`src/rtl/reg_file_pkg.sv`:
```
// Shared constants and enums for the register-file sequencer.
// Covers the command opcodes and the sequencer FSM states.
package reg_file_pkg;

  localparam int RF_ADDR_W = 5;
  localparam int RF_DATA_W = 32;
  localparam int RF_DEPTH  = 32;

  localparam logic [RF_ADDR_W-1:0] LAST_IDX = RF_ADDR_W'(RF_DEPTH - 1);

  typedef enum logic [1:0] {
    OP_CLEAR = 2'd0,
    OP_FILL  = 2'd1,
    OP_DUMP  = 2'd2,
    OP_RSVD  = 2'd3
  } cmd_op_e;

  typedef enum logic [1:0] {
    IDLE     = 2'd0,
    WRITE    = 2'd1,
    DUMP_RD  = 2'd2,
    DUMP_OUT = 2'd3
  } state_e;

endpackage

```
`src/rtl/reg_file_seq.sv`:
```
// Command-driven sequencer that clears, fills or dumps a 32x32 register file.
// Handshakes: a transfer happens on a rising edge where valid && ready are both 1.
module reg_file_seq
  import reg_file_pkg::*;
(
  input  logic        clk,
  input  logic        rst_n,
  input  logic        cmd_valid,
  output logic        cmd_ready,
  input  logic [1:0]  cmd_op,
  input  logic [31:0] cmd_data,
  output logic        dump_valid,
  input  logic        dump_ready,
  output logic [4:0]  dump_idx,
  output logic [31:0] dump_data,
  output logic        dump_last,
  output logic        busy,
  output logic        done,
  output logic        rf_wr_en,
  output logic [4:0]  rf_wr_reg,
  output logic [31:0] rf_wr_data,
  output logic [4:0]  rf_rd_reg_1,
  output logic [4:0]  rf_rd_reg_2,
  input  logic [31:0] rf_rd_data_1,
  input  logic [31:0] rf_rd_data_2,
  output logic [1:0]  dbg_state
);

  state_e                 state, state_d;
  logic [RF_ADDR_W-1:0]   idx, idx_d;
  logic [RF_DATA_W-1:0]   fill, fill_d;
  logic                   dump_valid_d, dump_last_d, done_d;
  logic [RF_ADDR_W-1:0]   dump_idx_d;
  logic [RF_DATA_W-1:0]   dump_data_d;
  logic                   unused_rd_2;

  assign unused_rd_2 = ^rf_rd_data_2;

  always_ff @(posedge clk or negedge rst_n) begin
    if (!rst_n) begin
      state      <= IDLE;
      idx        <= '0;
      fill       <= '0;
      dump_valid <= 1'b0;
      dump_idx   <= '0;
      dump_data  <= '0;
      dump_last  <= 1'b0;
      done       <= 1'b0;
    end else begin
      state      <= state_d;
      idx        <= idx_d;
      fill       <= fill_d;
      dump_valid <= dump_valid_d;
      dump_idx   <= dump_idx_d;
      dump_data  <= dump_data_d;
      dump_last  <= dump_last_d;
      done       <= done_d;
    end
  end

  always_comb begin
    state_d      = state;
    idx_d        = idx;
    fill_d       = fill;
    dump_valid_d = dump_valid;
    dump_idx_d   = dump_idx;
    dump_data_d  = dump_data;
    dump_last_d  = dump_last;
    done_d       = 1'b0;
    case (state)
      IDLE: begin
        if (cmd_valid) begin
          case (cmd_op)
            OP_CLEAR: begin
              fill_d  = '0;
              idx_d   = 5'd1;
              state_d = WRITE;
            end
            OP_FILL: begin
              fill_d  = cmd_data;
              idx_d   = 5'd1;
              state_d = WRITE;
            end
            OP_DUMP: begin
              idx_d   = '0;
              state_d = DUMP_RD;
            end
            default: done_d = 1'b1;
          endcase
        end
      end
      WRITE: begin
        // Terminal test before increment so idx never wraps back to x0.
        if (idx == LAST_IDX) begin
          state_d = IDLE;
          done_d  = 1'b1;
        end else begin
          idx_d = idx + 5'd1;
        end
      end
      DUMP_RD: begin
        dump_data_d  = rf_rd_data_1;
        dump_idx_d   = idx;
        dump_last_d  = (idx == LAST_IDX);
        dump_valid_d = 1'b1;
        state_d      = DUMP_OUT;
      end
      DUMP_OUT: begin
        if (dump_ready) begin
          dump_valid_d = 1'b0;
          if (idx == LAST_IDX) begin
            state_d = IDLE;
            done_d  = 1'b1;
          end else begin
            idx_d   = idx + 5'd1;
            state_d = DUMP_RD;
          end
        end
      end
      default: state_d = IDLE;
    endcase
  end

  // Decoded from state so an asynchronous reset kills writes immediately.
  assign cmd_ready   = (state == IDLE);
  assign busy        = (state != IDLE);
  assign rf_wr_en    = (state == WRITE);
  assign rf_wr_reg   = (state == WRITE) ? idx : '0;
  assign rf_wr_data  = (state == WRITE) ? fill : '0;
  assign rf_rd_reg_1 = (state == DUMP_RD) ? idx : '0;
  assign rf_rd_reg_2 = '0;
  assign dbg_state   = state;

endmodule

```
`config.mk`:
```
export PLATFORM = ihp-sg13g2
export DESIGN_NAME = reg_file_seq
export DESIGN_NICKNAME = d
export VERILOG_FILES = /design/src/rtl/reg_file_pkg.sv /design/src/rtl/reg_file_seq.sv
export SDC_FILE = /design/constraint.sdc
export NUM_CORES = 1
export LEC_CHECK = 0
export ABC_AREA = 0
export ABC_CLOCK_PERIOD_IN_PS = 900
export BUFFER_PORTS_ARGS = -buffer_cell sg13g2_buf_1
export CAP_MARGIN = 10
export CORE_ASPECT_RATIO = 1.2
export CORE_UTILIZATION = 43
export CTS_CLUSTER_DIAMETER = 80
export CTS_CLUSTER_SIZE = 7
export DETAILED_ROUTE_END_ITERATION = 8
export PLACE_DENSITY = 0.75
export SLEW_MARGIN = 20
export SYNTH_ARGS = -nofsm -noshare
export SYNTH_HDL_FRONTEND = slang
export SYNTH_SLANG_ARGS = --single-unit
```
`constraint.sdc`:
```
create_clock -name clk -period 0.9 [get_ports clk]
set_input_delay 0.09 -clock clk [delete_from_list [all_inputs] [get_ports clk]]
set_output_delay 0.09 -clock clk [all_outputs]
set_load 0.02 [all_outputs]
```
### After elaboration in Yosys (flattened, before gate mapping)

Cells that the tools add are included.

* $mul: 0
* divide/modulo/power cells: 0
* order comparisons: 0
* multiplexer cells: 22
* reduce and logical (&&, ||, !) cells: 12
* add/subtract/negate cells: 1
* shift-type cells: 0
* eq/ne operators: 10
* bitwise gates (word level): 0

Operators with widths (number)
* 32-bit case mux with 2 select lines: 1
* 32-bit two-way mux: 1
* 5-bit two-way mux: 5
* 5-bit case mux with 3 select lines: 1
* 5-bit case mux with 2 select lines: 1
* 2-bit two-way mux: 4
* 2-bit case mux with 4 select lines: 1
* 4-bit AND reduction: 2
* 2-bit equality test, second input constant: 3
* 2-bit nonzero test: 3
* 5-bit by 1-bit adder with 5-bit output, second input constant: 1
* 5-bit equality test, second input constant: 1
* 1-bit two-way mux: 5
* 2-bit by 1-bit equality test with 1-bit output, second input constant: 2
* 2-bit zero test: 2
* 2-bit inequality test, second input constant: 2
* 2-bit case mux with 2 select lines: 1
* 3-bit by 2-bit inequality test with 1-bit output, second input constant: 1
* 1-bit case mux with 3 select lines: 1
* 3-bit AND reduction: 1
* 3-bit nonzero test: 1
* 3-bit OR reduction: 1
* 2-bit by 1-bit inequality test with 1-bit output, second input constant: 1
* 1-bit case mux with 2 select lines: 1
* other kinds (2): 2

* input bits: 102
* bits in latches: 0
* logic and storage cells: 53
* register bits: 79
* output and inout bits: 92
* memory bits (read-only): 0
* memories kept: 0
* bits in writable memories: 0

### Longest topological paths before layout

* depth in word-level cells: 5
* gate-level depth with buffers: 6
* depth with buffers taken out: 4

### Least setup slack after synthesis

No wires, ideal clock.

* path kind: flip-flop to flip-flop
* from: register state[1], in the netlist dbg_state[1]
* to: register fill[10]
* data required time: 0.773 ns
* arrival time: 0.899 ns
* setup slack: -0.126 ns
* cell stages (with the launch flop): 6
* period minus slack after synthesis: 1.026 ns
* path buffers: 2
* setup time: 0.127 ns
* cell sequence: dfrbpq_1 -> nor2_1 -> nand2_1 -> buf_4 -> buf_2 -> o21ai_1

* cells in the longest elaborated chain, start to end: 2

Ends and longest elaborated chain
* start, declared: RTL line reg_file_seq.sv:29 `state_e state, state_d;`
* start signal, assigned: RTL line reg_file_seq.sv:50 `state <= state_d;`
* 2-bit zero test
* net cmd_ready: RTL line reg_file_seq.sv:9 `output logic cmd_ready,`
* 3-bit AND reduction (no source line)
* end signal, assigned: RTL line reg_file_seq.sv:52 `fill <= fill_d;`
* end, declared: RTL line reg_file_seq.sv:31 `logic [RF_DATA_W-1:0] fill, fill_d;`

The timed path passes the listed nets, and every way through them passes these cells.
A chain may end at the register's enable or synchronous reset.

### Worst setup path after layout

* from: register state[0], in the netlist dbg_state[0]
* to: output port rf_wr_data[21]

* cells in the longest elaborated chain, start to end: 2

Ends and longest elaborated chain
* 2-bit by 1-bit equality test with 1-bit output: RTL line reg_file_seq.sv:129 `assign rf_wr_data = (state == WRITE) ? fill : '0;`
* 32-bit two-way mux: RTL line reg_file_seq.sv:129
* end, declared: RTL line reg_file_seq.sv:21 `output logic [31:0] rf_wr_data,`

No other way between the ends.

==> qor.yml <==
outcome:
  run_status: "finished, violations left"
  violations: "fanout limit, setup timing"
clock_tree:
  clk_latency_ps: 330
  cts_tree: "done"
  path_clk_slew_ps: 40
  cts_buffers: 17
  clock-sinks: 79
  h-tree-depth: 4
  clockBufferDepth: 2
  clock-root-buffer: "buf_4"
timing:
  fmax_mhz: 840
  hold_viol: 0
  drv_fanout: 1
  setup_viol: 119
  tightest_slew_ps: 210
  fin_worst_skew_ps: 5.58
  timing.final.crit_share: 1.32
  period_needed_ps: 1190
  rsz0062_at_grt: "true"
  fin_ws_ps: -290
  slew_headroom: 0.916
  slew_violations: 0
floorplanning:
  nWellTaps: 0
  dieWidth_um: 147
  io_pins: 194
  die_h_um: 169
  rows: 35
  start_util: 0.438
  dieArea_um2: 24900
  core_um2: 14700
synthesis:
  synth_xor_area_frac: 0
  yosys-top-cells-count: "dfrbpq_1, nand2_1, and2_1"
  synth.avg_cell_area_um2: 19.4
  yosysMostFrequentCell: "dfrbpq_1"
  netlist_area_um2: 6460
  yosys.area_share.simple: 0.174
  ys_seq_elements: 79
  ys_top_cells_by_area: "dfrbpq_1, mux2_1, nand2_1"
  synth_top_cell_by_area: "dfrbpq_1"
  netlist_instances: 332
  ys.flop_type: "dfrbpq_1"
  synth_top_area_share: 0.600
  synth_compound_area_frac: 0.0655
  ys_warn_count: 1
  synth_mux_area_frac: 0.112
  yosys.cell_types.count: 25
  ys_seq_area_frac: 0.600
  synth_comb_area_leader: "simple AND/OR/NAND/NOR gates"
hold_path:
  holdCritPathClass: "in2async"
pwr:
  vdd_drop_max_uv: 24300
  finalPower_uw: 16300
  pwr-share-comb: 0.386
  power.switching_uw: 4240
  clkPwrFrac: 0.151
  pwr-share-seq: 0.463
  power_density_nw_per_um2: 1500
  swShare: 0.260
  intPower_uw: 12100
  leakagePower_uw: 0.372
drt:
  vias: 3541
  dr.pass1.iters: 4
  vias_per_cell: 5.37
  initialDrtViolationCount: 215
  ant_nets: 0
  wirelength_mm: 18.5
  wl_per_cell_um: 28.0
  drc: 0
global_route:
  grt_pass1_wl_mm: 25.6
  antenna_found_initial: 0
  grt.total_usage: 0.0924
  overflow: 0
  grt_pass1_vias: 3555
  grt_max_degree: 17
placed_design:
  hpwl_mm: 11.4
  port_buffers: 156
  gp_congestion: 0.550
critical_path:
  crit_fanout: 8
  cp-start-kind: "register"
  crit_type: "reg2out"
  end_kind: "output pin"
  cp.required_ps: 810
  cp_data_arrival_time_ps: 1100
final_layout:
  antenna_cells_inserted: 0
  syn_to_final_growth_pct: 69.1
  nets: 750
  utilization: 0.741
  drive_gt1_frac: 0.223
  fill_cells: 565
job:
  cap_violations: 0
==> worst paths after layout <==
path	to	slack, ps	start	depth (start not counted)
max	rf_wr_data[21]	-290	dbg_state[0]	5
min	fill[8]	50	rst_n	1
max reg2reg	fill[10]	-240	dbg_state[0]	8
min reg2reg	fill[25]	280	fill[25]	2
max in group asynchronous	dump_data[6]	480	rst_n	3
min in group clk	dbg_state[0]	50	dump_ready	3
==> kinds of logic after synthesis <==
logic type             count (synthesis)
other                                  1
DFF                                   79
buffers and inverters                 30
muxes                                 40
and+or+nand+nor                      137
AOI/OAI and AO/OA                     45
==> stage by stage <==
step           std cells  instance area, um2  setup TNS [ps]  setup slack [ps]  hold slack, ps
2_1_floorplan        336                6490            -286             -9.87             187
3_3_place_gp         532                8100            -729             -25.9             257
3_5_place_dp         532                8100           -1950             -69.1             261
4_1_cts              638               10100          -11310              -271            37.2
5_1_grt              660               10900          -29330              -363            20.5
6_report             660               10900          -22600              -290            45.3
==> worst max-delay path, stage by stage, from the launching register on <==
cell      delay [ps]
dfrbpq_2         200
nor2b_2          140
buf_8            130
buf_8             90
and2_1           100
buf_2            110
==> layer usage <==
| layer | track usage | wire [um] |
|---|---|---|
| Metal2 | 0.245 | 10700 |
| Metal3 | 0.134 | 7240 |
| Metal4 | 0.00447 | 587 |
| Metal5 | 0 | 0 |
==> cells in the final DEF, fill, tap and decap left out, types with 2 or more instances in the layout <==
cell	n
o21ai_1	36
nor2_1	3
nor2b_2	5
dlygate4sd3_1	65
nand2_2	4
mux2_1	40
inv_1	4
a22oi_1	3
buf_4	8
nor2b_1	3
buf_1	165
dfrbpq_1	77
and2_2	13
tielo	5
dfrbpq_2	2
buf_16	6
and2_1	32
nand2_1	67
inv_2	2
a21oi_1	3
buf_8	72
nand3_1	4
buf_2	32
==> repair_timing <==
action,4_1_cts,5_1_grt
hold buffers,65,0
setup buffers,11,24
endpoints found under the hold margin,65,0
pin swaps,5,17
endpoints found under the setup margin,90,118
gates resized for setup,79,71
==> cell type report <==
class                           instances  area (um2)  area share
Clock buffer                           30         486      0.0445
Sequential cell                        79        3870       0.355
Timing Repair Buffer                  318        4150       0.380
Tie cell                                5        36.3     0.00332
Inverter                                5        30.8     0.00283
Clock inverter                          1        5.44    0.000499
Multi-Input combinational cell        222        2330       0.214
==> registers in the layout, indices dropped and copies added (netlist names) <==
| name | count |
|---|---|
| dbg_state | 2 |
| done | 1 |
| dump_data | 32 |
| dump_idx | 5 |
| dump_last | 1 |
| dump_valid | 1 |
| fill | 32 |
| idx | 5 |
==> power groups by stage <==
stage	clock, uW	combinational [uW]	sequential (uW)
2_1_floorplan	0	2060	7880
3_3_place_gp	0	4050	7380
3_5_place_dp	0	4140	7430
4_1_cts	2510	4910	7380
5_1_grt	2650	6700	7680
6_report	2460	6300	7560
(Power assumes the default switching activity.)
